`src/rtl/seq_chunk_adder_if.sv`:
```
// Handshake bus for seq_chunk_adder.
// master: drives start/sub/a/b and observes the result.
// slave : the adder; samples the request and drives busy/done/sum/cout/ovf.
interface seq_chunk_adder_if #(
    parameter int unsigned WIDTH = 16
);
    logic             start;
    logic             sub;
    logic [WIDTH-1:0] a;
    logic [WIDTH-1:0] b;
    logic             busy;
    logic             done;
    logic [WIDTH-1:0] sum;
    logic             cout;
    logic             ovf;

    modport master (
        output start, sub, a, b,
        input  busy, done, sum, cout, ovf
    );

    modport slave (
        input  start, sub, a, b,
        output busy, done, sum, cout, ovf
    );
endinterface

```
`src/rtl/seq_chunk_adder.sv`:
```
// Multi-cycle adder/subtractor that pushes CHUNK bits per clock through one
// CHUNK-bit slice, carrying between chunks in a register. WIDTH/CHUNK cycles
// per operation, LSB chunk first.
// Ports:
//   clk  - clock, rising edge
//   rst  - synchronous active-high reset
//   bus  - seq_chunk_adder_if.slave: start/sub/a/b in, busy/done/sum/cout/ovf out
// WIDTH must be >= 2 and a multiple of CHUNK; the interface WIDTH must match.
module seq_chunk_adder #(
    parameter int unsigned WIDTH = 16,
    parameter int unsigned CHUNK = 4
) (
    input  logic               clk,
    input  logic               rst,
    seq_chunk_adder_if.slave   bus
);

    // Bit offset of the current chunk; sized to index the WIDTH-bit vectors.
    localparam int unsigned OFFW = $clog2(WIDTH);
    localparam logic [OFFW-1:0] LAST_OFF = OFFW'(WIDTH - CHUNK);

    typedef enum logic {
        IDLE,
        RUN
    } state_t;

    state_t           state;
    logic [WIDTH-1:0] a_q;
    logic [WIDTH-1:0] b_q;       // already inverted for subtraction
    logic [WIDTH-1:0] sum_q;
    logic [OFFW-1:0]  off_q;
    logic             carry_q;
    logic             busy_q;
    logic             done_q;
    logic             cout_q;
    logic             ovf_q;

    logic [CHUNK-1:0] a_chunk;
    logic [CHUNK-1:0] b_chunk;
    logic [CHUNK-1:0] s_chunk;
    logic [CHUNK:0]   slice_full;
    logic             slice_cout;
    logic             msb_cin;

    // CHUNK-bit full-adder slice on the current chunk.
    always_comb begin
        a_chunk    = a_q[off_q +: CHUNK];
        b_chunk    = b_q[off_q +: CHUNK];
        slice_full = {1'b0, a_chunk} + {1'b0, b_chunk} + {{CHUNK{1'b0}}, carry_q};
        s_chunk    = slice_full[CHUNK-1:0];
        slice_cout = slice_full[CHUNK];
        // Carry into the slice MSB recovered from its sum bit; for CHUNK=1
        // this reduces to carry_q.
        msb_cin    = a_chunk[CHUNK-1] ^ b_chunk[CHUNK-1] ^ s_chunk[CHUNK-1];
    end

    // Control FSM and result registers.
    always_ff @(posedge clk) begin
        if (rst) begin
            state   <= IDLE;
            a_q     <= '0;
            b_q     <= '0;
            sum_q   <= '0;
            off_q   <= '0;
            carry_q <= 1'b0;
            busy_q  <= 1'b0;
            done_q  <= 1'b0;
            cout_q  <= 1'b0;
            ovf_q   <= 1'b0;
        end else begin
            done_q <= 1'b0;
            case (state)
                IDLE: begin
                    if (bus.start) begin
                        a_q     <= bus.a;
                        b_q     <= bus.sub ? ~bus.b : bus.b;
                        carry_q <= bus.sub;   // +1 completes the two's complement
                        off_q   <= '0;
                        sum_q   <= '0;
                        cout_q  <= 1'b0;
                        ovf_q   <= 1'b0;
                        busy_q  <= 1'b1;
                        state   <= RUN;
                    end
                end
                RUN: begin
                    sum_q[off_q +: CHUNK] <= s_chunk;
                    carry_q               <= slice_cout;
                    off_q                 <= off_q + OFFW'(CHUNK);
                    if (off_q == LAST_OFF) begin
                        cout_q <= slice_cout;
                        ovf_q  <= msb_cin ^ slice_cout;
                        done_q <= 1'b1;
                        busy_q <= 1'b0;
                        state  <= IDLE;
                    end
                end
                default: state <= IDLE;
            endcase
        end
    end

    assign bus.busy = busy_q;
    assign bus.done = done_q;
    assign bus.sum  = sum_q;
    assign bus.cout = cout_q;
    assign bus.ovf  = ovf_q;

endmodule

```
`src/flat_wrapper.sv`:
```
// flat-port wrapper written by rule: the top's interface ports become plain ports
module seq_chunk_adder_flat 
#(
    parameter int unsigned WIDTH = 16,
    parameter int unsigned CHUNK = 4
)
  (clk, rst, bus_start, bus_sub, bus_a, bus_b, bus_busy, bus_done, bus_sum, bus_cout, bus_ovf);
  seq_chunk_adder_if #(.WIDTH(WIDTH)) bus_i ();
  input  logic clk;
  input  logic rst;
  input wire logic [$bits(bus_i.start)-1:0] bus_start;
  input wire logic [$bits(bus_i.sub)-1:0] bus_sub;
  input wire logic [$bits(bus_i.a)-1:0] bus_a;
  input wire logic [$bits(bus_i.b)-1:0] bus_b;
  output wire logic [$bits(bus_i.busy)-1:0] bus_busy;
  output wire logic [$bits(bus_i.done)-1:0] bus_done;
  output wire logic [$bits(bus_i.sum)-1:0] bus_sum;
  output wire logic [$bits(bus_i.cout)-1:0] bus_cout;
  output wire logic [$bits(bus_i.ovf)-1:0] bus_ovf;
  assign bus_i.start = bus_start;
  assign bus_i.sub = bus_sub;
  assign bus_i.a = bus_a;
  assign bus_i.b = bus_b;
  assign bus_busy = bus_i.busy;
  assign bus_done = bus_i.done;
  assign bus_sum = bus_i.sum;
  assign bus_cout = bus_i.cout;
  assign bus_ovf = bus_i.ovf;
  seq_chunk_adder #(.WIDTH(WIDTH), .CHUNK(CHUNK)) u_core (.clk(clk), .rst(rst), .bus(bus_i));
endmodule
```
`config.mk`:
```
export PLATFORM = ihp-sg13g2
export DESIGN_NAME = seq_chunk_adder_flat
export DESIGN_NICKNAME = d
export VERILOG_FILES = /design/src/rtl/seq_chunk_adder_if.sv /design/src/rtl/seq_chunk_adder.sv /design/src/flat_wrapper.sv
export SDC_FILE = /design/constraint.sdc
export NUM_CORES = 1
export LEC_CHECK = 0
export BUFFER_PORTS_ARGS = -buffer_cell sg13g2_buf_2
export CORE_MARGIN = 20
export CORE_UTILIZATION = 42
export CTS_CLUSTER_DIAMETER = 200
export CTS_CLUSTER_SIZE = 4
export DETAILED_ROUTE_END_ITERATION = 12
export PLACE_DENSITY = 0.69
export REMOVE_ABC_BUFFERS = 1
export SETUP_SLACK_MARGIN = 0.15
export SLEW_MARGIN = 40
export SYNTH_ARGS = -nofsm -noshare
export SYNTH_HDL_FRONTEND = slang
export SYNTH_SLANG_ARGS = --single-unit
```
`constraint.sdc`:
```
create_clock -name clk -period 1.4 [get_ports clk]
set_input_delay 0 -clock clk [delete_from_list [all_inputs] [get_ports clk]]
set_output_delay 0 -clock clk [all_outputs]
set_load 0.01 [all_outputs]
```
# After elaboration in Yosys (flattened, before gate mapping)
# Index checks and enable logic that the tools add are counted.
# totals
rom_bits	0
latch_bits	0
ff_bits	58
in_bits	36
mem_count	0
ramBits	0
# classes
add_sub_neg	4
div_mod_pow	0
eq_ne	3
n_bitwise	5
reduce_logical	3
mul	0
muxes	20
n_lt_le_gt_ge	0
shift	4
# op_table
cell	count
two-way mux 16 bit	2
one-hot mux 16 bit (2 select lines)	1
variable part select 16 x 5 -> 4 bit	2
bitwise mux 16 bit	1
NOT 16 bit	1
variable shift 4 x 6 -> 16 bit (first input constant)	1
variable part select 4 x 6 -> 16 bit	1
one-hot mux 1 bit (2 select lines)	5
two-way mux 1 bit	9
one-hot mux 4 bit (2 select lines)	1
negator 4 -> 6 bit	1
adder 4 x 4 -> 5 bit	1
adder 5 x 1 -> 5 bit	1
adder 4 x 3 -> 4 bit (second input constant)	1
equality test 4 bit (second input constant)	1
two-way mux 4 bit	1
inequality test 2 bit (second input constant)	2
AND reduction 2 bit	2
XOR 1 bit	3
OR reduction 2 bit	1
NOT 1 bit	1

# Longest topological paths before layout
# Gate-level depths: netlist (run 1).
# depth
depth_word	7
depth_mapped	8
depth_no_buf	6

# Least setup slack after synthesis (run 1)
# Ideal clock, no wire load.
# synth_timing
kind	register to register
startpoint	register u_core.off_q[2]
endpoint	register u_core.sum_q[11], in the netlist u_core.bus.sum[11]
path_stages_with_launch	9
arrival_ns	1.180
slack_ns	0.091
cell_sequence	dfrbpq_1 > buf_16 > buf_16 > mux4_1 > xnor2_1 > nor2_1 > a221oi_1 > nand2_2 > o21ai_1
# synth_between
elab_chain_cells	6
word_cells_on_any_way	9
classes_between	add/sub: 3; shift: 4; mux: 2
# synth_rtl
item	line	rtl
start, declared	seq_chunk_adder.sv:31	logic [OFFW-1:0] off_q;
start signal, assigned	seq_chunk_adder.sv:89	off_q <= off_q + OFFW'(CHUNK);
variable part select 16 x 5 -> 4 bit, on equally long branches	seq_chunk_adder.sv:47, seq_chunk_adder.sv:48	
adder 4 x 4 -> 5 bit	seq_chunk_adder.sv:49	slice_full = {1'b0, a_chunk} + {1'b0, b_chunk} + {{CHUNK{1'b0}}, carry_q};
adder 5 x 1 -> 5 bit	seq_chunk_adder.sv:49	
variable part select 4 x 6 -> 16 bit	seq_chunk_adder.sv:87	sum_q[off_q +: CHUNK] <= s_chunk;
bitwise mux 16 bit (*)	seq_chunk_adder.sv:87	
one-hot mux 16 bit (2 select lines) (*)	seq_chunk_adder.sv:72	case (state)
end signal, assigned by index	seq_chunk_adder.sv:87	
end, declared	seq_chunk_adder.sv:30	logic [WIDTH-1:0] sum_q;
# Mark *: on every way between the ends. The rest lies on a longest branch, timed or not.
# A chain may end at the register's enable or synchronous reset.

# Worst setup path in the final report (run 1)
# layout_timing
startpoint	register u_core.off_q[2]
endpoint	register u_core.sum_q[15], in the netlist u_core.bus.sum[15]
# The elaborated chain is that of the path after synthesis.

==> impl_metrics.json, run 1 <==
{
  "netlist_instances": 314,
  "fin_setup_tns_ps": 0,
  "place.port_buffers": 55,
  "dr_wl_metal4_um": 445,
  "grt_first_pass_wirelength_mm": 16.4,
  "worst-path-max-fanout": 5,
  "clkLatencyLatePin_ps": 240,
  "cts_buffers": 9,
  "worst_path_most_repeated_cell": "sg13g2_buf_2",
  "drc": 0,
  "tritoncts": "built",
  "hold-worst-slack_ps": 4.68,
  "cts_num_sinks": 56,
  "layout-area-overhead-vs-synth_pct": 30.8,
  "setup_failing_eps_final": 0,
  "post_drt_wl_per_cell_um": 21.8,
  "internal-power_mw": 2.72,
  "route.top_layer_used": "Metal4",
  "power.share.switching": 0.175,
  "initial_antenna_violation_count": 0,
  "synth.lib_cells_used.distinct": 32,
  "gr_ovfl_total": 0,
  "slew_violations": 0,
  "via_density": 5.35,
  "hold_path_class": "input port to flip-flop",
  "yosys-top-cells-area": "sg13g2_dfrbpq_1 (51%), sg13g2_nand2_1 (5.8%), sg13g2_nor2_1 (5.8%)",
  "dr_wl_metal3_mm": 4.66,
  "synth_flop_cell": "sg13g2_dfrbpq_1",
  "synthDominantAreaCellType": "sg13g2_dfrbpq_1",
  "rsz0062_at_grt": "true",
  "vias_in_the_first_global_route": 2663,
  "tapcell.inserted": 0,
  "drt-metal2-wl_mm": 5.47,
  "grt_start_max_net_pins": 9,
  "drv.max_cap_violation_count": 0,
  "final.setup_skew_ps": 3.42,
  "synth.cell_area_mm2": 0.00542,
  "max_clock_freq_mhz": 726,
  "slew_headroom": 0.840,
  "ys_seq_elements": 56,
  "postRouteWirelength_mm": 10.6,
  "finalHoldViolations": 0,
  "power_density_mw_per_mm2": 466,
  "dp.final_hpwl_mm": 8.20,
  "die_area_mm2": 0.0236,
  "clock_power_share": 0.169,
  "worstSetupEndpointType": "flip-flop",
  "io-pin-count": 56,
  "antenna_cells": 0,
  "chipWidth_um": 154,
  "yosysWarnings": 1,
  "launching_instance_or_port_of_the_critical_path": "u_core.off_q[2]",
  "crit_required_ps": 1500,
  "cp_slowest_cell": "sg13g2_mux4_1",
  "first_iter_violations": 135,
  "gp_congestion": 0.514,
  "floorplan.die.height_um": 154,
  "post-synth-top-count-cell": "sg13g2_dfrbpq_1",
  "vias": 2593,
  "comb_power_share": 0.140,
  "ir_drop_v": 0.00614,
  "finalNetCount": 523,
  "worst_pin_slew_ps": 402,
  "synth_commonest_cells": "sg13g2_dfrbpq_1 (56), sg13g2_nand2_1 (43), sg13g2_nor2_1 (43), sg13g2_a21oi_1 (31), sg13g2_nor3_1 (22)",
  "clockBufferDepth": 2,
  "core_area_mm2": 0.0124,
  "htreeDepth": 3,
  "post_cts_clock_slew_at_the_launch_and_capture_registers_of_the_worst_setup_and_hold_paths_ps": 50,
  "report.power.total_mw": 3.30,
  "worst_path_largest_cell_delay_ps": 280,
  "remaining_number_of_nets_flagged_by_the_antenna_check_after_routing": 0,
  "p_leak_nw": 371,
  "crit_chain": "buf_2 > mux4_1 > a21oi_2 > nor3_2 > a221oi_1 > buf_2 > nand2_2 > o21ai_1",
  "finalCritPeriodShare": 0.984,
  "initial_core_utilization": 0.437,
  "initial_drt_pass_iterations": 4,
  "data_arrival_time_of_the_critical_path_ps": 1480,
  "fanout_violations": 0,
  "switching_power_uw": 578,
  "min_from": "bus_b[7]",
  "final_layout_size_suffix_gt1_frac": 0.190,
  "outcome": "complete, no violations",
  "synth.yosys.seq_area_share": 0.506,
  "synth_area_per_cell_um2": 17.3,
  "critical_path_class": "flip-flop to flip-flop",
  "grt_util_all_layers": 0.0613,
  "r2r-start": "u_core.off_q[2]",
  "placementRows": 29,
  "critical_path_start_type": "flip-flop",
  "cts_root_buf": "sg13g2_buf_4",
  "synth.top_cell.area_share": 0.506,
  "power_frac_seq": 0.691,
  "final.min_clock_period_ps": 1380
}
==> per-stage QoR <==
step                setup WS (ps)  cells  cell area, um^2   util
global route                -45.1    485             7090  0.571
finish                       21.9    485             7090  0.571
CTS                          89.0    479             7010  0.565
floorplan                   -63.0    345             5520      -
detailed placement           10.8    438             6390  0.514
global placement             82.4    438             6390  0.514
==> layout by cell type (no fill, tap or decap), types with 13 or more instances in the layout <==
master and count:
sg13g2_a21oi_1 28, sg13g2_buf_1 34, sg13g2_buf_2 65, sg13g2_dfrbpq_1 55, sg13g2_dlygate4sd3_1 27, sg13g2_nand2_1 43
sg13g2_nand3_1 13, sg13g2_nor2_1 40, sg13g2_nor3_1 21, sg13g2_tiehi 56, sg13g2_xor2_1 17
==> area by class of cell <==
cell class / count / area [um^2]
Clock buffer: 9 / 131
Fill cell: 686 / 5330
Inverter: 3 / 16.3
Multi-Input combinational cell: 230 / 2400
Sequential cell: 56 / 2750
Tie cell: 56 / 406
Timing Repair Buffer: 131 / 1400
==> final timing paths <==
check | cells after the start | to | slack, ps
setup / recovery | 8 | u_core.bus.sum[15] | 20
hold / removal | 4 | u_core.b_q[7] | 5
setup reg to reg | 8 | u_core.bus.sum[15] | 20
hold reg to reg | 2 | u_core.bus.sum[2] | 300
==> critical path, delay by kind of cell (launching register included) <==
| family | cells | cell delay [ps] |
|---|---|---|
| AND/OR/NAND/NOR | 2 | 130 |
| AO/OA/AOI/OAI | 3 | 390 |
| multiplexers | 1 | 280 |
| buffers and inverters | 2 | 240 |
| flip-flops | 1 | 200 |
==> sequential cells by signal, summed over array words and instances (netlist names), 2 cells and up <==
signal / count
u_core.a_q: 16
u_core.b_q: 16
u_core.bus.sum: 16
u_core.off_q: 2
==> metal layers <==
| layer | track usage | vias to the layer above |
|---|---|---|
| Metal1 | - | 1411 |
| Metal2 | 0.152 | 1115 |
| Metal3 | 0.0976 | 67 |
| Metal4 | 0.00194 | 0 |
| Metal5 | 0 | - |
==> repair_timing <==
item,4_1_cts,5_1_grt
setup buffers,6,5
endpoints found under the setup margin,15,19
hold buffers,26,1
resized for setup,6,6
pin swaps,12,11
endpoints found under the hold margin,26,1
==> power groups by stage <==
stage / Sequential [mW] / Clock [mW] / Combinational [mW]
2_1_floorplan: 2.31 / 0 / 0.228
3_3_place_gp: 2.31 / 0 / 0.377
3_5_place_dp: 2.31 / 0 / 0.387
4_1_cts: 2.28 / 0.575 / 0.445
5_1_grt: 2.29 / 0.625 / 0.506
6_report: 2.28 / 0.557 / 0.462
==> cell families after synthesis <==
kind of cell,synth area share
compound gates,0.0770
xor+xnor,0.0616
buf+inv,0.0582
flops,0.506
mux,0.0629
other cells,0.00134
simple gates,0.233
(Power assumes the default switching activity.)
==> run 2: changes to the inputs <==
==> constraint.sdc (replaced) <==
create_clock -name clk -period 1.5 [get_ports clk]
set_input_delay 0 -clock clk [delete_from_list [all_inputs] [get_ports clk]]
set_output_delay 0 -clock clk [all_outputs]
set_load 0.01 [all_outputs]
==> run 2 against run 1 <==
  * Die area is the same
  * Power shrank 7.0%
  * Fmax grew 4.9%
  * Sequential share of layout area is 0.80 points higher
  * Global-route usage down 0.32 points
  * Worst hold slack gained 8.5 ps
  * Core utilization down 1.2 points
  * Clock-buffer cell count unchanged
  * Sequential power shrank 7%
  * Clock power fell by 4.3%
  * Critical endpoint unchanged
  * Largest cell class unchanged
  * Highest routed layer unchanged
==> impl_metrics.json, run 2 (synthesis results as in run 1) <==
{
  "first_iter_violations": 94,
  "die_area_mm2": 0.0236,
  "max_clock_freq_mhz": 761,
  "vias_in_the_first_global_route": 2615,
  "gr_ovfl_total": 0,
  "worst-path-max-fanout": 8,
  "postRouteWirelength_mm": 10.1,
  "floorplan.die.height_um": 154,
  "initial_antenna_violation_count": 0,
  "hold-worst-slack_ps": 13.2,
  "timing.reg2reg.setup_slack_ps": 190,
  "cts_root_buf": "sg13g2_buf_4",
  "grt_util_all_layers": 0.0581,
  "outcome": "complete, no violations",
  "cts_num_sinks": 56,
  "final_layout_size_suffix_gt1_frac": 0.164,
  "cts_buffers": 9,
  "critical_path_class": "flip-flop to flip-flop",
  "worstSetupEndpointType": "flip-flop",
  "ir_drop_v": 0.00441,
  "drc": 0,
  "initial_drt_pass_iterations": 4,
  "initial_core_utilization": 0.437,
  "final.min_clock_period_ps": 1310,
  "remaining_number_of_nets_flagged_by_the_antenna_check_after_routing": 0,
  "critical_path_start_type": "flip-flop",
  "fanout_violations": 0,
  "non_filler_instances": 475,
  "crit_required_ps": 1610,
  "final.setup_skew_ps": 7.04,
  "finalCritPeriodShare": 0.876,
  "hold_path_class": "input port to flip-flop",
  "r2r-start": "u_core.off_q[2]",
  "clockBufferDepth": 2,
  "layout-area-overhead-vs-synth_pct": 28.1,
  "min_from": "bus_b[3]",
  "io-pin-count": 56,
  "chipWidth_um": 154,
  "grt_start_max_net_pins": 9,
  "placedCellCount": 430,
  "tritoncts": "built",
  "core_area_mm2": 0.0124,
  "setup_failing_eps_final": 0,
  "vias": 2527,
  "filler_cell_count": 694,
  "reg2reg_capture_point": "u_core.bus.sum[15]",
  "report.power.total_mw": 3.07,
  "post_cts_clock_slew_at_the_launch_and_capture_registers_of_the_worst_setup_and_hold_paths_ps": 50,
  "finalHoldViolations": 0,
  "fin_setup_tns_ps": 0,
  "layout_commonest_cell": "sg13g2_buf_2",
  "finalNetCount": 513,
  "mostFrequentLayoutCells": "sg13g2_buf_2 (59), sg13g2_tiehi (56), sg13g2_dfrbpq_1 (55)",
  "worst-r2r-cell-count": 8,
  "hold-path-endpoint": "u_core.b_q[3]",
  "worst_pin_slew_ps": 331,
  "slew_violations": 0,
  "slew_headroom": 0.868,
  "rsz0062_at_grt": "true",
  "p_leak_nw": 377,
  "via_density": 5.32,
  "data_arrival_time_of_the_critical_path_ps": 1430,
  "drt-metal2-wl_mm": 5.43,
  "min_path_cells": 4,
  "post_drt_wl_per_cell_um": 21.4,
  "gp_congestion": 0.518,
  "dr_wl_metal4_um": 94,
  "place.port_buffers": 55,
  "clkLatencyLatePin_ps": 240,
  "tapcell.inserted": 0,
  "dp.final_hpwl_mm": 7.94,
  "grt_first_pass_wirelength_mm": 15.7,
  "dr_wl_metal3_mm": 4.62,
  "placementRows": 29,
  "power_density_mw_per_mm2": 442,
  "htreeDepth": 3,
  "drv.max_cap_violation_count": 0,
  "antenna_cells": 0
}
-- run 2: how the worst max path moves through the flow --
stage,from,end,cells after the start
4_1_cts,u_core.off_q[2],u_core.bus.sum[15],8
3_5_place_dp,u_core.off_q[2],u_core.bus.sum[15],7
6_report,u_core.off_q[2],u_core.bus.sum[15],8
3_3_place_gp,u_core.off_q[2],u_core.bus.sum[15],7
2_1_floorplan,u_core.off_q[2],u_core.bus.sum[11],6
5_1_grt,u_core.off_q[2],u_core.bus.sum[15],8
-- run 2: critical path, cell delays in order, from the launching register on --
cell	delay (ps)
sg13g2_dfrbpq_2	220
sg13g2_buf_16	90
sg13g2_mux4_1	270
sg13g2_xnor2_1	150
sg13g2_nor2_1	60
sg13g2_a221oi_1	130
sg13g2_buf_2	120
sg13g2_nand2_2	60
sg13g2_o21ai_1	90
-- run 2: stage by stage --
stage	cell area, um^2	setup WS, ps	util
2_1_floorplan	5520	37.0	-
3_3_place_gp	6270	176	0.505
3_5_place_dp	6270	130	0.505
4_1_cts	6870	163	0.554
5_1_grt	6950	110	0.559
6_report	6950	186	0.559
-- run 2: what timing repair did --
| item | in CTS | in global routing |
|---|---|---|
| setup buffers | 6 | 4 |
| gates resized for setup | 1 | 6 |
| hold endpoints to repair | 25 | 0 |
| endpoints found under the setup margin | 3 | 15 |
| pin swaps | 4 | 8 |
| hold buffers | 26 | 0 |
-- run 2: cell type report --
class	instances	area, um^2	share of cell area
tie	56	406	0.0585
inverter	3	16.3	0.00235
clock buffer	9	131	0.0188
multi-input combinational	230	2370	0.342
timing repair buffer	121	1280	0.184
sequential	56	2750	0.395
-- run 2: routing by layer --
layer / share of wire / global-route usage
Metal5: 0 / 0
Metal4: 0.0093 / 0
Metal3: 0.46 / 0.0936
Metal2: 0.54 / 0.145
-- run 2: report_power, final --
part	internal (mW)	switching, mW
logic	0.203	0.205
clock network	0.222	0.312
registers	2.10	0.0286
total	2.53	0.545
==> run 3: changes to the inputs <==
--- a/config.mk
+++ b/config.mk
@@ -5,13 +5,14 @@
 export SDC_FILE = /design/constraint.sdc
 export NUM_CORES = 1
 export LEC_CHECK = 0
+export ABC_AREA = 1
 export BUFFER_PORTS_ARGS = -buffer_cell sg13g2_buf_2
 export CORE_MARGIN = 20
 export CORE_UTILIZATION = 42
 export CTS_CLUSTER_DIAMETER = 200
 export CTS_CLUSTER_SIZE = 4
 export DETAILED_ROUTE_END_ITERATION = 12
-export PLACE_DENSITY = 0.69
+export PLACE_DENSITY = 0.7
 export REMOVE_ABC_BUFFERS = 1
 export SETUP_SLACK_MARGIN = 0.15
 export SLEW_MARGIN = 40
==> run 3 against run 2 <==
  * Via count is 1.5% lower
  * Clock-buffer cell count did not move
  * Synthesized area decreased by 5.0%
  * Highest routed layer unchanged
==> impl_metrics.json, run 3 <==
{
  "crit_required_ps": 1610,
  "synth_commonest_cells": "sg13g2_dfrbpq_1 (56), sg13g2_a21oi_1 (50), sg13g2_nand2_1 (45), sg13g2_o21ai_1 (41), sg13g2_inv_1 (29)",
  "synth.yosys.seq_area_share": 0.533,
  "dr_wl_metal3_mm": 4.26,
  "tapcell.inserted": 0,
  "clkLatencyLatePin_ps": 240,
  "route.top_layer_used": "Metal4",
  "critical_path_class": "flip-flop to flip-flop",
  "drt-metal2-wl_mm": 5.27,
  "htreeDepth": 3,
  "cts_num_sinks": 56,
  "vias": 2490,
  "power_density_mw_per_mm2": 455,
  "ir_drop_v": 0.00491,
  "final_layout_size_suffix_gt1_frac": 0.188,
  "worst_path_most_repeated_cell": "sg13g2_o21ai_1",
  "drv.max_cap_violation_count": 0,
  "grt_first_pass_wirelength_mm": 14.9,
  "worst-path-max-fanout": 7,
  "ys_seq_elements": 56,
  "remaining_number_of_nets_flagged_by_the_antenna_check_after_routing": 0,
  "clockBufferDepth": 2,
  "mostFrequentLayoutCells": "sg13g2_buf_2 (59), sg13g2_tiehi (56), sg13g2_dfrbpq_1 (54)",
  "fin_setup_tns_ps": 0,
  "cts_root_buf": "sg13g2_buf_4",
  "comb_power_share": 0.138,
  "synth.top_cell.area_share": 0.533,
  "placed_cell_area_mm2": 0.00609,
  "initial_drt_pass_iterations": 4,
  "antenna_cells": 0,
  "finalNetCount": 533,
  "netlist_instances": 326,
  "die_area_mm2": 0.0227,
  "io-pin-count": 56,
  "via_density": 5.03,
  "power_frac_seq": 0.691,
  "setup_failing_eps_final": 0,
  "gp_congestion": 0.500,
  "clock_power_share": 0.171,
  "place.port_buffers": 55,
  "preCtsSetupSlack_ps": 35.3,
  "synth.cell_area_mm2": 0.00515,
  "slew_headroom": 0.834,
  "internal-power_mw": 2.54,
  "yosys-top-cells-area": "sg13g2_dfrbpq_1 (53%), sg13g2_a21oi_1 (8.8%), sg13g2_o21ai_1 (7.2%)",
  "rsz0062_at_grt": "true",
  "dp.final_hpwl_mm": 7.50,
  "timing.final.ws_setup_ps": 174,
  "critical_path_start_type": "flip-flop",
  "final_core_utilization": 0.587,
  "hold_path_class": "input port to flip-flop",
  "layout-area-overhead-vs-synth_pct": 33.2,
  "final.setup_skew_ps": 3.40,
  "grt_util_all_layers": 0.0588,
  "placementRows": 28,
  "cp_slowest_cell": "sg13g2_dfrbpq_2",
  "outcome": "complete, no violations",
  "post_cts_clock_slew_at_the_launch_and_capture_registers_of_the_worst_setup_and_hold_paths_ps": 50,
  "layout_commonest_cell": "sg13g2_buf_2",
  "number_of_buffers_and_inverters_on_the_critical_path": 2,
  "vias_in_the_first_global_route": 2487,
  "data_arrival_time_of_the_critical_path_ps": 1440,
  "dr_wl_metal4_um": 137,
  "yosysWarnings": 1,
  "grt_start_max_net_pins": 9,
  "worst_path_largest_cell_delay_ps": 230,
  "gr_ovfl_total": 0,
  "switching_power_uw": 578,
  "drc": 0,
  "worstSetupEndpointType": "flip-flop",
  "core_area_mm2": 0.0117,
  "synthDominantAreaCellType": "sg13g2_dfrbpq_1",
  "chipWidth_um": 151,
  "crit_chain": "inv_2 > nand2_2 > o21ai_1 > nor3_2 > nor2_2 > o21ai_1 > xor2_1 > buf_2 > nand2_1 > a21oi_1",
  "timing.critical_path.max_delay_family": "compound AO/OA/AOI/OAI gates",
  "finalInstanceArea_mm2": 0.00686,
  "max_clock_freq_mhz": 754,
  "initial_core_utilization": 0.441,
  "synth_flop_cell": "sg13g2_dfrbpq_1",
  "worst_pin_slew_ps": 417,
  "post-synth-top-count-cell": "sg13g2_dfrbpq_1",
  "cts_buffers": 9,
  "post_drt_wl_per_cell_um": 19.5,
  "power.share.switching": 0.185,
  "postRouteWirelength_mm": 9.67,
  "tritoncts": "built",
  "initial_antenna_violation_count": 0,
  "synth.lib_cells_used.distinct": 24,
  "final.min_clock_period_ps": 1330,
  "finalCritPeriodShare": 0.884,
  "slew_violations": 0,
  "floorplan.die.height_um": 151,
  "first_iter_violations": 85,
  "p_leak_nw": 339,
  "fanout_violations": 0,
  "finalHoldViolations": 0,
  "synth_area_per_cell_um2": 15.8
}
-- run 3: final timing paths --
check / start / to / slack [ps] / cells after the start
worst max-delay path: u_core.off_q[3] / u_core.bus.sum[6] / 170 / 10
worst max register to register: u_core.off_q[3] / u_core.bus.sum[6] / 170 / 10
worst min-delay path: bus_sub / u_core.b_q[14] / 30 / 3
worst min register to register: u_core.bus.sum[1] / u_core.bus.sum[1] / 310 / 2
-- run 3: area by class of cell --
type	instances	area, um^2
inverter	32	191
clock buffer	9	131
multi-input combinational	222	2070
fill	643	4820
tie	56	406
sequential	56	2750
timing repair buffer	120	1320
-- run 3: cell families (layout without fill, tap and decap cells) --
| family | after synthesis | count (layout) | share of synthesized area |
|---|---|---|---|
| compound gates | 97 | 97 | 0.174 |
| buf+inv | 47 | 161 | 0.0655 |
| xor+xnor | 20 | 20 | 0.0564 |
| flops | 56 | 56 | 0.533 |
| other cells | 1 | 56 | 0.00141 |
| simple gates | 105 | 105 | 0.170 |
-- run 3: routing by layer --
layer | vias up | GRT usage
Metal2 | 1057 | 0.150
Metal4 | 0 | 0
Metal5 | - | 0
Metal1 | 1402 | -
Metal3 | 31 | 0.0917
-- run 3: what timing repair did --
item	CTS	global route
cloned	0	0
setup buffers	2	7
pin swaps	1	6
gates resized for setup	3	2
hold endpoints to repair	33	0
hold buffers	33	0
setup endpoints to repair	16	32
-- run 3: stage by stage --
step                cells  hold slack (ps)  total power, mW
detailed placement    444              168             2.54
CTS                   488             14.9             3.13
finish                495             25.5             3.12
global route          495             14.4             3.24
floorplan             366             52.7             2.40
global placement      444              164             2.53
-- run 3: power by group through the flow --
stage | logic [mW] | clock network, mW | registers (mW)
3_5_place_dp | 0.353 | 0 | 2.19
2_1_floorplan | 0.221 | 0 | 2.18
3_3_place_gp | 0.348 | 0 | 2.19
5_1_grt | 0.477 | 0.599 | 2.16
6_report | 0.432 | 0.533 | 2.16
4_1_cts | 0.420 | 0.552 | 2.16
-- run 3: worst reg2reg max path, stage by stage (launching register included) --
cell and delay, ps:
sg13g2_dfrbpq_2 230, sg13g2_inv_2 70, sg13g2_nand2_2 80, sg13g2_o21ai_1 90
sg13g2_nor3_2 110, sg13g2_nor2_2 60, sg13g2_o21ai_1 170, sg13g2_xor2_1 150
sg13g2_buf_2 120, sg13g2_nand2_1 60, sg13g2_a21oi_1 70
